--- src/rtl/mm_read_client.sv ---
// mm_read_client: per-requester read front-end for one multimemory read port.
// Tagged cmds in, r_addr/r_avalid issue, in-order r_dvalid returns paired with
// tags into a registered, back-pressurable response channel. Credits cap reads
// in flight plus buffered at DEPTH because the return path cannot stall.
// Ports: clk, rst (async, active-high)
//   cmd_valid/cmd_ready/cmd_addr/cmd_tag : command channel
//   r_addr/r_avalid/r_aready             : memory address handshake
//   r_dvalid/r_data                      : memory data return
//   rsp_valid/rsp_ready/rsp_data/rsp_tag : response channel
//   outstanding                          : reserved slots
//   err_unexpected                       : sticky spurious-return flag
module mm_read_client #(
  parameter int DATA_WIDTH = 16,
  parameter int ADDR_WIDTH = 16,
  parameter int TAG_WIDTH  = 4,
  parameter int DEPTH      = 4
) (
  input  logic                     clk,
  input  logic                     rst,
  input  logic                     cmd_valid,
  output logic                     cmd_ready,
  input  logic [ADDR_WIDTH-1:0]    cmd_addr,
  input  logic [TAG_WIDTH-1:0]     cmd_tag,
  output logic [ADDR_WIDTH-1:0]    r_addr,
  output logic                     r_avalid,
  input  logic                     r_aready,
  input  logic                     r_dvalid,
  input  logic [DATA_WIDTH-1:0]    r_data,
  output logic                     rsp_valid,
  input  logic                     rsp_ready,
  output logic [DATA_WIDTH-1:0]    rsp_data,
  output logic [TAG_WIDTH-1:0]     rsp_tag,
  output logic [$clog2(DEPTH):0]   outstanding,
  output logic                     err_unexpected
);

  localparam int PW = $clog2(DEPTH);
  localparam int CW = PW + 1;
  localparam int RW = TAG_WIDTH + DATA_WIDTH;
  localparam logic [CW-1:0] DEPTH_C = CW'(DEPTH);

  logic [ADDR_WIDTH-1:0] addr_q, addr_d;
  logic                  avalid_q, avalid_d;
  logic [CW-1:0]         out_q, out_d;
  logic [CW-1:0]         iss_q, iss_d;
  logic                  err_q, err_d;
  logic [PW:0]           tag_wp_q, tag_wp_d;
  logic [PW:0]           tag_rp_q, tag_rp_d;
  logic [PW:0]           rf_wp_q, rf_wp_d;
  logic [PW:0]           rf_rp_q, rf_rp_d;
  logic                  rvld_q, rvld_d;
  logic [RW-1:0]         rsp_q, rsp_d;

  logic [TAG_WIDTH-1:0]  tag_mem [DEPTH];
  logic [RW-1:0]         rf_mem  [DEPTH];

  logic accept, hs, ret_ok, rsp_hs;
  logic load, rf_empty, rf_push, rf_pop;
  logic [RW-1:0] ret_word;

  assign cmd_ready = (out_q < DEPTH_C) && (!avalid_q || r_aready);
  assign accept    = cmd_valid && cmd_ready;
  assign hs        = avalid_q && r_aready;
  // A return only counts against reads already issued; a same-cycle
  // address handshake cannot be answered yet.
  assign ret_ok    = r_dvalid && (iss_q != '0);
  assign rsp_hs    = rvld_q && rsp_ready;
  assign load      = !rvld_q || rsp_ready;
  assign rf_empty  = (rf_wp_q == rf_rp_q);
  assign ret_word  = {tag_mem[tag_rp_q[PW-1:0]], r_data};
  // Output register takes a return directly when nothing is queued ahead.
  assign rf_pop    = load && !rf_empty;
  assign rf_push   = ret_ok && !(load && rf_empty);

  always_comb begin
    addr_d   = addr_q;
    avalid_d = avalid_q;
    if (accept) begin
      addr_d   = cmd_addr;
      avalid_d = 1'b1;
    end else if (hs) begin
      avalid_d = 1'b0;
    end
    out_d    = out_q + CW'(accept) - CW'(rsp_hs);
    iss_d    = iss_q + CW'(hs) - CW'(ret_ok);
    err_d    = err_q || (r_dvalid && (iss_q == '0));
    tag_wp_d = tag_wp_q + (PW+1)'(accept);
    tag_rp_d = tag_rp_q + (PW+1)'(ret_ok);
    rf_wp_d  = rf_wp_q + (PW+1)'(rf_push);
    rf_rp_d  = rf_rp_q + (PW+1)'(rf_pop);
    rvld_d   = rvld_q;
    rsp_d    = rsp_q;
    if (load) begin
      if (!rf_empty) begin
        rvld_d = 1'b1;
        rsp_d  = rf_mem[rf_rp_q[PW-1:0]];
      end else if (ret_ok) begin
        rvld_d = 1'b1;
        rsp_d  = ret_word;
      end else begin
        rvld_d = 1'b0;
      end
    end
  end

  always_ff @(posedge clk or posedge rst) begin
    if (rst) begin
      addr_q   <= '0;
      avalid_q <= 1'b0;
      out_q    <= '0;
      iss_q    <= '0;
      err_q    <= 1'b0;
      tag_wp_q <= '0;
      tag_rp_q <= '0;
      rf_wp_q  <= '0;
      rf_rp_q  <= '0;
      rvld_q   <= 1'b0;
      rsp_q    <= '0;
    end else begin
      addr_q   <= addr_d;
      avalid_q <= avalid_d;
      out_q    <= out_d;
      iss_q    <= iss_d;
      err_q    <= err_d;
      tag_wp_q <= tag_wp_d;
      tag_rp_q <= tag_rp_d;
      rf_wp_q  <= rf_wp_d;
      rf_rp_q  <= rf_rp_d;
      rvld_q   <= rvld_d;
      rsp_q    <= rsp_d;
    end
  end

  always_ff @(posedge clk) begin
    if (accept)
      tag_mem[tag_wp_q[PW-1:0]] <= cmd_tag;
    if (rf_push)
      rf_mem[rf_wp_q[PW-1:0]] <= ret_word;
  end

  assign r_addr         = addr_q;
  assign r_avalid       = avalid_q;
  assign rsp_valid      = rvld_q;
  assign rsp_data       = rsp_q[DATA_WIDTH-1:0];
  assign rsp_tag        = rsp_q[RW-1:DATA_WIDTH];
  assign outstanding    = out_q;
  assign err_unexpected = err_q;

endmodule

--- config.mk ---
export PLATFORM = ihp-sg13g2
export DESIGN_NAME = mm_read_client
export DESIGN_NICKNAME = d
export VERILOG_FILES = /design/src/rtl/mm_read_client.sv
export SDC_FILE = /design/constraint.sdc
export NUM_CORES = 1
export LEC_CHECK = 0
export BUFFER_PORTS_ARGS = -buffer_cell sg13g2_buf_2
export CAP_MARGIN = 25
export CORE_ASPECT_RATIO = 0.6
export CORE_UTILIZATION = 28
export CTS_CLUSTER_DIAMETER = 50
export DETAILED_ROUTE_END_ITERATION = 8
export PLACE_DENSITY = 0.58
export SETUP_SLACK_MARGIN = 0.02
export SYNTH_ARGS = -nofsm -noshare
export SYNTH_HDL_FRONTEND = slang
export SYNTH_SLANG_ARGS = --single-unit
--- constraint.sdc ---
create_clock -name clk -period 1.15 [get_ports clk]
set_input_delay 0.0575 -clock clk [delete_from_list [all_inputs] [get_ports clk]]
set_output_delay 0.0575 -clock clk [all_outputs]
set_load 0.01 [all_outputs]
==> results of run 1 <==
critical path: cells and delay by family, from the launching register on:
kind / cells / cell delay (ns)
DFF: 1 / 0.19
muxes: 1 / 0.13
buffers and inverters: 4 / 0.39
and+or+nand+nor: 2 / 0.16
xor gates and xnor gates: 1 / 0.10
AOI/OAI and AO/OA: 1 / 0.13
per-stage QoR:
stage	utilization	power, W	TNS (ns)	setup WS, ns
floorplan	-	0.0167	-0.862	-0.0337
global placement	0.329	0.0188	-0.328	-0.0284
detailed placement	0.329	0.0190	-0.885	-0.0345
CTS	0.385	0.0254	-0.768	-0.0317
global route	0.391	0.0265	-4.84	-0.110
finish	0.391	0.0254	-0.965	-0.0487
cells in the mapped netlist, types with 2 or more instances:
master,instances,share of area
sg13g2_mux2_1,152,0.23
sg13g2_dfrbpq_1,151,0.61
sg13g2_mux4_1,24,0.075
sg13g2_xnor2_1,15,0.018
sg13g2_buf_1,10,0.0059
sg13g2_buf_8,9,0.017
sg13g2_inv_1,6,0.0027
sg13g2_nand2_1,6,0.0036
sg13g2_nor2_1,6,0.0036
sg13g2_buf_2,5,0.0037
sg13g2_nand3_1,5,0.0037
sg13g2_nor3_2,5,0.0067
sg13g2_a21oi_1,4,0.0030
sg13g2_nor3_1,4,0.0030
sg13g2_xor2_1,4,0.0048
sg13g2_buf_4,3,0.0036
sg13g2_nor2b_1,3,0.0022
sg13g2_o21ai_1,3,0.0022
sg13g2_and2_1,2,0.0015
sg13g2_nand2b_1,2,0.0015
sg13g2_nand3b_1,2,0.0021
repair_timing:
item	CTS	global route
setup buffers	3	8
hold buffers	39	1
endpoints found under the hold margin	109	4
gates resized for setup	23	28
pin swaps	3	8
setup endpoints to repair	101	122
cloned	0	0
registers in the layout, summed over array words and instances, names as in the netlist, 2 cells and up:
name         count
iss_q            3
outstanding      3
r_addr          16
rf_mem          80
rf_rp_q          3
rf_wp_q          3
rsp_q           20
tag_mem         16
tag_rp_q         2
tag_wp_q         2
per-layer routing:
metal | routed length (µm) | global-route usage
Metal5 | 0 | 0
Metal4 | 133 | 0
Metal3 | 9740 | 0.0816
Metal2 | 12500 | 0.121
placed cells by master (no fill, tap or decap), drive strengths merged, types with 6 or more instances in the layout:
| cell type | n |
|---|---|
| buf | 217 |
| dfrbpq | 151 |
| dlygate4sd3 | 40 |
| inv | 15 |
| mux2 | 152 |
| mux4 | 24 |
| nand2 | 6 |
| nor2 | 6 |
| nor3 | 9 |
| tiehi | 96 |
| xnor2 | 15 |
area by class of cell:
type                    instances  area [µm²]  area share
flip-flops and latches        151        7400       0.443
multi-input cells             241        4420       0.264
repair buffers                208        2620       0.157
clock buffers                  49        1500      0.0899
tie cells                      96         697      0.0417
clock inverters                 9        49.0     0.00293
inverters                       6        34.5     0.00206
path summary, 6_finish.rpt:
path	start	endpoint	cells after the start
max	rf_rp_q[1]$_DFF_PP0_	rf_mem[2][5]$_DFFE_PP_	9
min	rsp_ready	rsp_valid$_DFFE_PP0P_	4
max reg2reg	rf_rp_q[1]$_DFF_PP0_	rf_mem[2][5]$_DFFE_PP_	9
max in group asynchronous	rst	rsp_q[7]$_DFFE_PP0P_	5
min reg2reg	err_unexpected$_DFF_PP0_	err_unexpected$_DFF_PP0_	1
min in group asynchronous	rst	r_addr[3]$_DFFE_PP0P_	3
power by group through the flow:
stage | Combinational (W) | Sequential (W) | Clock (W)
2_1_floorplan | 0.00509 | 0.0116 | 0
3_3_place_gp | 0.00714 | 0.0117 | 0
3_5_place_dp | 0.00723 | 0.0118 | 0
4_1_cts | 0.00755 | 0.0118 | 0.00603
5_1_grt | 0.00826 | 0.0120 | 0.00628
6_report | 0.00766 | 0.0118 | 0.00595
cells by family (layout without fill, tap and decap cells):
| logic type | Yosys count | after routing |
|---|---|---|
| flops | 151 | 151 |
| simple gates | 38 | 38 |
| mux | 176 | 176 |
| xor+xnor | 19 | 19 |
| buf+inv | 33 | 272 |
| compound gates | 8 | 8 |
| other cells | 1 | 96 |
==> summary.md, run 1 <==
| Metric | Value |
|---|---|
| DRT Wirelength | approximately 22 mm |
| Clk pwr share | 0.235 |
| H-tree Lvls | 5 |
| Compound-gate portion of the synthesized area | 0.00624 |
| Die Ht | 197 µm |
| Placed standard-cell area | 0.0141 mm² |
| Final instance area | ~0.017 mm² |
| Average routed wire per standard cell | 29.5 µm |
| Shortest period the worst path allows | 1.20 ns |
| RSZ-0062 raised after global routing | true |
| Violated checks | max-fanout violations, negative setup slack |
| Share of power burned in combinational logic | 0.302 |
| Share of layout cells above drive strength 1 | 0.257 |
| TritonCTS Sinks | 151 |
| Longest Clk Path Bufs | 3 |
| Worst-case hold slack | between 0.04 and 0.05 ns |
| Area growth syn-to-layout | 37.0% |
| Clock Root Buffer | sg13g2_buf_8 |
| Number of library cell types mapped by synthesis | 26 |
| Setup-violating endpoint count in the final report | 44 |
| Ratio of routed vias to standard cells | 5.48 |
| Cell count after placement | 651 |
| Maximum clock frequency | 834 MHz |
| Largest fanout of any net on the critical path | 6 |
| Number of remaining DRC errors | 0 |
| Slack of the worst reg-to-reg path | -0.05 ns |
| Nature of the critical path endpoint | flip-flop |
| LEAKAGE | 1770 nW |
| Final Max Slew Viols | 0 |
| Cell chain of the critical path | xnor2_1 > nand3_1 > o21ai_1 > buf_4 > nor3_2 > buf_1 > buf_2 > buf_8 > mux2_1 |
| Number of detailed-routing iterations run before antenna repair | 4 |
| Syn Area/Cell | 28.7 µm² |
| Worst hold path class | in2reg |
| Flip-flop cell with the highest count after synthesis | sg13g2_dfrbpq_1 |
| Share of the synthesized netlist area taken by xor and xnor gates | 0.0226 |
| Largest stage delay on the critical path | 0.19 ns |
| Highest-delay cell along the critical path | sg13g2_dfrbpq_1 |
| Simple-Gate Fraction of Synth Area | 0.0305 |
| Sw Ratio | 0.214 |
| Initial DRC count | 145 |
| Total track usage | 0.0498 |
| Warnings from Yosys | 1 |
| Max-cap violations | 0 |
| Cell Count, Final, Fillers Out | 760 |
| Sort of element at the start of the critical path | flip-flop |
| Number of filler cells placed in the layout | 2514 |
| Final Hold Vio Count | 0 |
| Power per cell area | 1520 mW/mm² |
| Insertion delay to the later sink of the worst-skew pair | 0.37 ns |
| Final #Nets | 795 |
| Initial Util | 0.286 |
| Fraction of synthesized area in multiplexers | 0.301 |
| Dominant combinational cell family by area after synthesis | multiplexers |
| Result of the run | finished with violations |
| Internal cell power | roughly 0.02 W |
| Standard-cell rows | 42 |
| Floorplan Core Area | 0.0428 mm² |
| Worst Tran Pin Value | 0.246 ns |
| Post-CTS clock slew at the launch and capture registers of the worst setup and hold paths | approximately 0.020 ns |
| Maximum number of pins on one net before global-route repair | 17 |
| Boundary Pins | 85 |
| Post-synthesis sequential element count | 151 |
| Synthesized cell area | 0.0122 mm² |
| Inserted Clock Buffers | 49 |
| Remaining max-slew budget at the tightest pin | 0.902 |
| Portion of the post-synthesis area used by sequential elements | 0.606 |
| Area of the die | roughly 0.060 mm² |
| Required time reported for the critical path endpoint | 1.40 ns |
| Via count of the routed design | about 4200 |
| I/O Buffers | 84 |
| TritonCTS clock tree | built |
| Number of cells produced by synthesis | 426 |
| Number of global-route vias before repair | approximately 4800 |
| Part of the power in registers | 0.463 |
| Switching power | 0.00543 W |
| WS Path Type | reg2reg |
| Post-DRT Antenna Nets | 0 |
| Final HPWL DP | 16.5 mm |
| Fin Clk Skew | 0.00550 ns |
| Tapcell Cnt | 0 |
| Peak supply drop | 0.0180 V |
| Critical Path AT | 1.44 ns |
| Routability congestion estimate from global placement | 0.452 |
| Antenna diode count | 0 |
| Final critical-path setup slack | -0.0487 ns |
| Global-route wire length before repair | 34.3 mm |
| Leftover overflow at the end of global routing | 0 |
| Antenna violations before repair | 0 |
| Final worst path period share | 1.04 |
| Die Span X | 305 µm |
| Pins over their fanout limit | 1 |
No activity file was read; power rests on OpenSTA's default activity.
==> run 2: changes to the inputs <==
--- a/config.mk
+++ b/config.mk
@@ -5,13 +5,15 @@
 export SDC_FILE = /design/constraint.sdc
 export NUM_CORES = 1
 export LEC_CHECK = 0
+export ABC_AREA = 1
 export BUFFER_PORTS_ARGS = -buffer_cell sg13g2_buf_2
 export CAP_MARGIN = 25
 export CORE_ASPECT_RATIO = 0.6
-export CORE_UTILIZATION = 28
+export CORE_UTILIZATION = 53
 export CTS_CLUSTER_DIAMETER = 50
 export DETAILED_ROUTE_END_ITERATION = 8
-export PLACE_DENSITY = 0.58
+export GPL_TIMING_DRIVEN = 0
+export PLACE_DENSITY = 0.9
 export SETUP_SLACK_MARGIN = 0.02
 export SYNTH_ARGS = -nofsm -noshare
 export SYNTH_HDL_FRONTEND = slang
==> summary.md, run 2 <==
| Metric | Value |
|---|---|
| Sort of element at the start of the critical path | flip-flop |
| Simple-Gate Fraction of Synth Area | 0.233 |
| Antenna diode count | 0 |
| Share of layout cells above drive strength 1 | 0.271 |
| Portion of the post-synthesis area used by sequential elements | 0.563 |
| Die Ht | about 160 µm |
| Post-CTS clock slew at the launch and capture registers of the worst setup and hold paths | 0.03 ns |
| Compound-gate portion of the synthesized area | 0.0963 |
| Largest fanout of any net on the critical path | 8 |
| Dominant combinational cell family by area after synthesis | simple AND/OR/NAND/NOR gates |
| H-tree Lvls | 5 |
| Remaining max-slew budget at the tightest pin | 0.883 |
| TritonCTS Sinks | 151 |
| Violated checks | max-fanout violations, negative setup slack |
| LEAKAGE | between 500 and 600 nW |
| Inserted Clock Buffers | 49 |
| Number of remaining DRC errors | 0 |
| Number of cells produced by synthesis | 800 |
| Cell chain of the critical path | buf_8 > xor2_1 > nor2_2 > nand3_1 > buf_4 > buf_2 > buf_1 > buf_1 > nand4_1 > buf_2 > buf_8 > nand2_1 > nand2_1 |
| Boundary Pins | 85 |
| Syn Area/Cell | about 16 µm² |
| Most common cell after layout, fill and taps aside | sg13g2_nand2_1 |
| Worst-case hold slack | around 0.13 ns |
| Worst Tran Pin Value | 0.292 ns |
| Sum of buffers and inverters on the critical path | 7 |
| Cell family with most CP delay | buffers and inverters |
| Insertion delay to the later sink of the worst-skew pair | about 0.38 ns |
| Share of the synthesized area in the top cell type | 0.563 |
| Die Span X | 238 µm |
| Standard-cell rows | 31 |
| Largest area contributor in the netlist | sg13g2_dfrbpq_1 |
| Tapcell Cnt | 0 |
| Flip-flop cell with the highest count after synthesis | sg13g2_dfrbpq_1 |
| Pins over their fanout limit | 1 |
| Peak supply drop | 0.0287 V |
| Result of the run | finished with violations |
| Global-route wire length before repair | between 50 and 60 mm |
| Final Max Slew Viols | 0 |
| Antenna violations before repair | 0 |
| Initial DRC count | 890 |
| Initial Util | 0.553 |
| Setup-violating endpoint count in the final report | 111 |
| Average routed wire per standard cell | 33.9 µm |
| Max-cap violations | 0 |
| Post-DRT Antenna Nets | 0 |
| Longest Clk Path Bufs | 3 |
| Shortest period the worst path allows | roughly 1.5 ns |
| Final HPWL DP | 23.3 mm |
| Clock Root Buffer | sg13g2_buf_8 |
| TritonCTS clock tree | built |
| Synthesized cell area | approximately 0.013 mm² |
| Final Hold Vio Count | 0 |
| Worst Setup Slack post-DPL | -0.398 ns |
| Synth cell count leaders | sg13g2_nand2_1 (239), sg13g2_dfrbpq_1 (151), sg13g2_nand3_1 (88) |
| Maximum number of pins on one net before global-route repair | 17 |
| Power per cell area | around 1500 mW/mm² |
| Highest-delay cell along the critical path | sg13g2_dfrbpq_1 |
| Worst hold path class | in2reg |
| Largest stage delay on the critical path | 0.18 ns |
| Final worst path period share | 1.27 |
| Fraction of synthesized area in multiplexers | 0.0221 |
| Critical Path AT | between 1.5 and 2 ns |
| Via count of the routed design | 7666 |
| Share of the synthesized netlist area taken by xor and xnor gates | 0.0243 |
| Area of the die | about 0.037 mm² |
| Nature of the critical path endpoint | flip-flop |
| Floorplan Core Area | about 0.024 mm² |
| Number of library cell types mapped by synthesis | 24 |
| DRT Wirelength | 40.6 mm |
| Number of flip-flops under the largest register name | 80 |
| Count leader, synth | sg13g2_nand2_1 |
| Fin Clk Skew | roughly 0.017 ns |
| Leftover overflow at the end of global routing | 0 |
| WS Path Type | reg2reg |
| Area growth syn-to-layout | 44.7% |
| I/O Buffers | 84 |
| Ratio of routed vias to standard cells | 6.40 |
| Routability congestion estimate from global placement | 0.573 |
| Number of filler cells placed in the layout | 786 |
| Maximum clock frequency | 683 MHz |
| RSZ-0062 raised after global routing | true |
| Leading post-synthesis cells by cell area | sg13g2_dfrbpq_1 (56%), sg13g2_nand2_1 (13%), sg13g2_nand3_1 (6.1%) |
| Required time reported for the critical path endpoint | about 1.4 ns |
| Final #Nets | 1233 |
| Commonest cells after routing, fill and taps aside | sg13g2_nand2_1 (220), sg13g2_dfrbpq_1 (145), sg13g2_buf_2 (122) |
| Total track usage | 0.132 |
| Number of detailed-routing iterations run before antenna repair | 5 |
| Warnings from Yosys | 1 |
| Post-synthesis sequential element count | 151 |
| Final critical-path setup slack | -0.314 ns |
| Number of global-route vias before repair | 7087 |
run 2: changes by cell type after synthesis, moves of 17 or more:
cell,delta
sg13g2_inv_1,+24
sg13g2_o21ai_1,+25
sg13g2_nand2_1,+233
sg13g2_nand3_1,+83
sg13g2_a21oi_1,+82
sg13g2_mux2_1,-136
sg13g2_nor2b_1,+17
sg13g2_a22oi_1,+20
sg13g2_mux4_1,-24
sg13g2_nor2_1,+19
run 2: path summary, 6_finish.rpt:
check / start / endpoint / slack (ns) / cells past startpoint
max: rf_wp_q[0]$_DFF_PP0_ / rf_mem[2][2]$_DFFE_PP_ / -0.31 / 13
max reg2reg: rf_wp_q[0]$_DFF_PP0_ / rf_mem[2][2]$_DFFE_PP_ / -0.31 / 13
max in group asynchronous: rst / r_addr[10]$_DFFE_PP0P_ / 0.43 / 5
min: cmd_valid / tag_wp_q[1]$_DFF_PP0_ / 0.13 / 5
min reg2reg: rf_mem[2][7]$_DFFE_PP_ / rf_mem[2][7]$_DFFE_PP_ / 0.29 / 2
min in group asynchronous: rst / rf_wp_q[0]$_DFF_PP0_ / 0.20 / 3
run 2: cell families after synthesis:
kind of cell,count (synthesis)
AND/OR/NAND/NOR,388
AO/OA/AOI/OAI,135
other,1
flip-flops,151
multiplexers,16
XOR/XNOR,22
buffers and inverters,87
run 2: report_power, final:
group / internal (W) / switching, W / total [W]
Clock: 0.00415 / 0.00200 / 0.00615
Sequential: 0.0106 / 0.00108 / 0.0117
Combinational: 0.00489 / 0.00620 / 0.0111
Total: 0.0196 / 0.00928 / 0.0289
run 2: timing repair:
item | 4_1_cts | 5_1_grt
setup buffers | 43 | 31
endpoints found under the setup margin | 128 | 132
gates resized for setup | 162 | 72
hold endpoints to repair | 107 | 0
hold buffers | 39 | 0
pin swaps | 16 | 34
run 2: routing by layer:
metal	share of wire	vias to the layer above	GRT usage	routed length (µm)
Metal2	0.46	3566	0.331	18700
Metal3	0.42	611	0.200	17100
Metal1	-	3462	-	-
Metal5	0.0053	-	0	214
Metal4	0.11	27	0.0155	4600
run 2: cell type report:
type / instances / area (µm²) / area share
clock buffers: 49 / 1500 / 0.0790
inverters: 33 / 209 / 0.0110
flip-flops and latches: 151 / 7410 / 0.389
tie cells: 96 / 697 / 0.0366
repair buffers: 252 / 3320 / 0.174
multi-input cells: 561 / 5240 / 0.276
clock inverters: 9 / 49.0 / 0.00257
plain buffers: 47 / 604 / 0.0317
run 2: tightest hold or removal path, stage by stage:
cell and delay (ns):
sg13g2_buf_2 0.06, sg13g2_nand3_1 0.06, sg13g2_buf_4 0.12, sg13g2_nor2b_2 0.06
sg13g2_xnor2_1 0.09
run 2: through the flow:
| step | cells | total power (W) | setup TNS, ns | util | area [µm²] |
|---|---|---|---|---|---|
| after detailed placement | 1036 | 0.0190 | -34.20 | 0.631 | 15000 |
| after global placement | 979 | 0.0181 | -5.01 | 0.614 | 14600 |
| after floorplan | 895 | 0.0159 | 0 | - | 13800 |
| after global routing | 1198 | 0.0300 | -31.58 | 0.800 | 19000 |
| final | 1198 | 0.0289 | -23.98 | 0.800 | 19000 |
| after CTS | 1171 | 0.0270 | -6.57 | 0.774 | 18400 |
==> run 3: changes to the inputs <==
--- a/config.mk
+++ b/config.mk
@@ -12,7 +12,7 @@
 export CORE_UTILIZATION = 53
 export CTS_CLUSTER_DIAMETER = 50
 export DETAILED_ROUTE_END_ITERATION = 8
-export GPL_TIMING_DRIVEN = 0
+export MAX_ROUTING_LAYER = Metal4
 export PLACE_DENSITY = 0.9
 export SETUP_SLACK_MARGIN = 0.02
 export SYNTH_ARGS = -nofsm -noshare
==> summary.md, run 3 (synthesis gave the netlist of run 2 again) <==
| Metric | Value |
|---|---|
| Average routed wire per standard cell | 32.6 µm |
| Setup-violating endpoint count in the final report | 110 |
| Number of flip-flops under the largest register name | 80 |
| Slack of the worst reg-to-reg path | -0.20 ns |
| Startpoint of the tightest hold check path | cmd_addr[15] |
| Endpoint, Worst Hold | r_addr[15]$_DFFE_PP0P_ |
| I/O Buffers | 84 |
| Floorplan Core Area | 0.0238 mm² |
| Initial Util | 0.553 |
| Largest fanout of any net on the critical path | 7 |
| Worst Setup Slack post-DPL | -0.125 ns |
| Final-layout setup total negative slack | -8.97 ns |
| Area of the die | 0.0374 mm² |
| Ratio of routed vias to standard cells | 6.50 |
| Worst Hold Path Cells | 3 |
| Inserted Clock Buffers | 49 |
| Insertion delay to the later sink of the worst-skew pair | roughly 0.38 ns |
| FF-to-FF Start | rsp_valid$_DFFE_PP0P_ |
| Violated checks | max-fanout violations, negative setup slack |
| Pins over their fanout limit | 1 |
| Critical Path AT | 1.60 ns |
| Placed standard-cell area | 0.0150 mm² |
| RSZ-0062 raised after global routing | true |
| Post-DRT Antenna Nets | 0 |
| Final #Nets | between 1000 and 1500 |
| Global-route wire length before repair | 48.1 mm |
| Clk pwr share | 0.217 |
| Standard-cell rows | 31 |
| Nature of the critical path endpoint | flip-flop |
| TritonCTS clock tree | built |
| Share of layout cells above drive strength 1 | 0.287 |
| Total design power | 0.0283 W |
| Antenna diode count | 0 |
| Die Span X | 238 µm |
| Final instance area | 0.0188 mm² |
| LEAKAGE | 527 nW |
| Worst hold path class | in2reg |
| Area growth syn-to-layout | 42.7% |
| Worst Reg2Reg Path Length in Cells | 11 |
| Sw Ratio | 0.313 |
| Fin Clk Skew | 0.0136 ns |
| Remaining max-slew budget at the tightest pin | 0.888 |
| Final Max Slew Viols | 0 |
| Shortest period the worst path allows | 1.35 ns |
| Final HPWL DP | 20.2 mm |
| H-tree Lvls | 5 |
| Final critical-path setup slack | -0.202 ns |
| Boundary Pins | 85 |
| Number of detailed-routing iterations run before antenna repair | 5 |
| Via count of the routed design | roughly 7600 |
| Switching power | between 0.008 and 0.009 W |
| Number of global-route vias before repair | slightly below 7000 |
| Most common cell after layout, fill and taps aside | sg13g2_nand2_1 |
| Maximum clock frequency | 740 MHz |
| Required time reported for the critical path endpoint | 1.39 ns |
| Total track usage | 0.156 |
| Power per cell area | 1510 mW/mm² |
| Number of remaining DRC errors | 0 |
| Commonest cells after routing, fill and taps aside | sg13g2_nand2_1 (190), sg13g2_dfrbpq_1 (145), sg13g2_buf_2 (102) |
| Tapcell Cnt | 0 |
| DRT Wirelength | 37.9 mm |
| Initial DRC count | 862 |
| Endpoint of the worst register-to-register path | rf_mem[2][17]$_DFFE_PP_ |
| Final worst path period share | 1.18 |
| Die Ht | 157 µm |
| Peak supply drop | approximately 0.040 V |
| Share of power burned in combinational logic | 0.368 |
| Worst-case hold slack | 0.258 ns |
| Result of the run | finished with violations |
| Routability congestion estimate from global placement | approximately 0.72 |
| Antenna violations before repair | 0 |
| Post-CTS clock slew at the launch and capture registers of the worst setup and hold paths | around 0.030 ns |
| WS Path Type | reg2reg |
| Clock Root Buffer | sg13g2_buf_8 |
| Maximum number of pins on one net before global-route repair | 17 |
| Final Hold Vio Count | 0 |
| Internal cell power | 0.0194 W |
| Max-cap violations | 0 |
| Part of the power in registers | 0.415 |
| Leftover overflow at the end of global routing | 0 |
| Sort of element at the start of the critical path | flip-flop |
| TritonCTS Sinks | 151 |
| Longest Clk Path Bufs | 3 |
| Worst Tran Pin Value | 0.281 ns |
## run 3: worst max-delay path, stage by stage (launching register included)
cell	delay, ns
sg13g2_dfrbpq_1	0.18
sg13g2_nor2b_1	0.18
sg13g2_inv_2	0.06
sg13g2_nand3_1	0.06
sg13g2_buf_4	0.11
sg13g2_nand2_2	0.08
sg13g2_nor2_2	0.11
sg13g2_buf_8	0.11
sg13g2_buf_16	0.08
sg13g2_buf_16	0.07
sg13g2_nand3_1	0.11
sg13g2_nand2_1	0.08
## run 3: how the worst max path moves through the flow
stage	start	end	slack, ns	cells after the start
3_3_place_gp	rf_rp_q[0]$_DFF_PP0_	rsp_q[4]$_DFFE_PP0P_	-0.06	7
4_1_cts	rf_rp_q[0]$_DFF_PP0_	rf_mem[2][17]$_DFFE_PP_	-0.07	9
6_report	rsp_valid$_DFFE_PP0P_	rf_mem[2][17]$_DFFE_PP_	-0.20	11
3_5_place_dp	rf_rp_q[0]$_DFF_PP0_	rsp_q[11]$_DFFE_PP0P_	-0.12	8
2_1_floorplan	rsp_valid$_DFFE_PP0P_	rf_mem[1][15]$_DFFE_PP_	0.07	8
5_1_grt	rsp_valid$_DFFE_PP0P_	rf_mem[2][17]$_DFFE_PP_	-0.25	11
## run 3: per-stage QoR
step | std cells | utilization
4_1_cts | 1131 | 0.740
6_report | 1161 | 0.789
5_1_grt | 1161 | 0.789
3_3_place_gp | 1023 | 0.629
3_5_place_dp | 1023 | 0.629
2_1_floorplan | 895 | -
## run 3: layout make-up
class / count / area, µm²
clock buffer: 49 / 1500
clock inverter: 9 / 49.0
fill: 766 / 5020
inverter: 33 / 194
multi-input combinational: 561 / 5330
sequential: 151 / 7410
tie: 96 / 697
timing repair buffer: 262 / 3590
## run 3: power groups by stage
stage / logic [W] / registers [W] / clock network (W)
detailed placement: 0.00709 / 0.0115 / 0
global route: 0.0111 / 0.0119 / 0.00635
global placement: 0.00683 / 0.0114 / 0
finish: 0.0104 / 0.0117 / 0.00612
floorplan: 0.00457 / 0.0114 / 0
CTS: 0.00787 / 0.0115 / 0.00602
## run 3: what timing repair did
action                     in CTS  in global routing
pin swaps                      10                 43
setup endpoints to repair     110                136
hold endpoints to repair      107                  0
setup buffers                   9                 31
resized for setup              57                146
hold buffers                   41                  0
## run 3: per-layer routing
| metal | vias up | global-route usage | wire length [µm] |
|---|---|---|---|
| Metal1 | 3377 | - | - |
| Metal2 | 3586 | 0.278 | 17900 |
| Metal3 | 589 | 0.178 | 16200 |
| Metal4 | 0 | 0.00414 | 3780 |
| Metal5 | - | - | 0 |
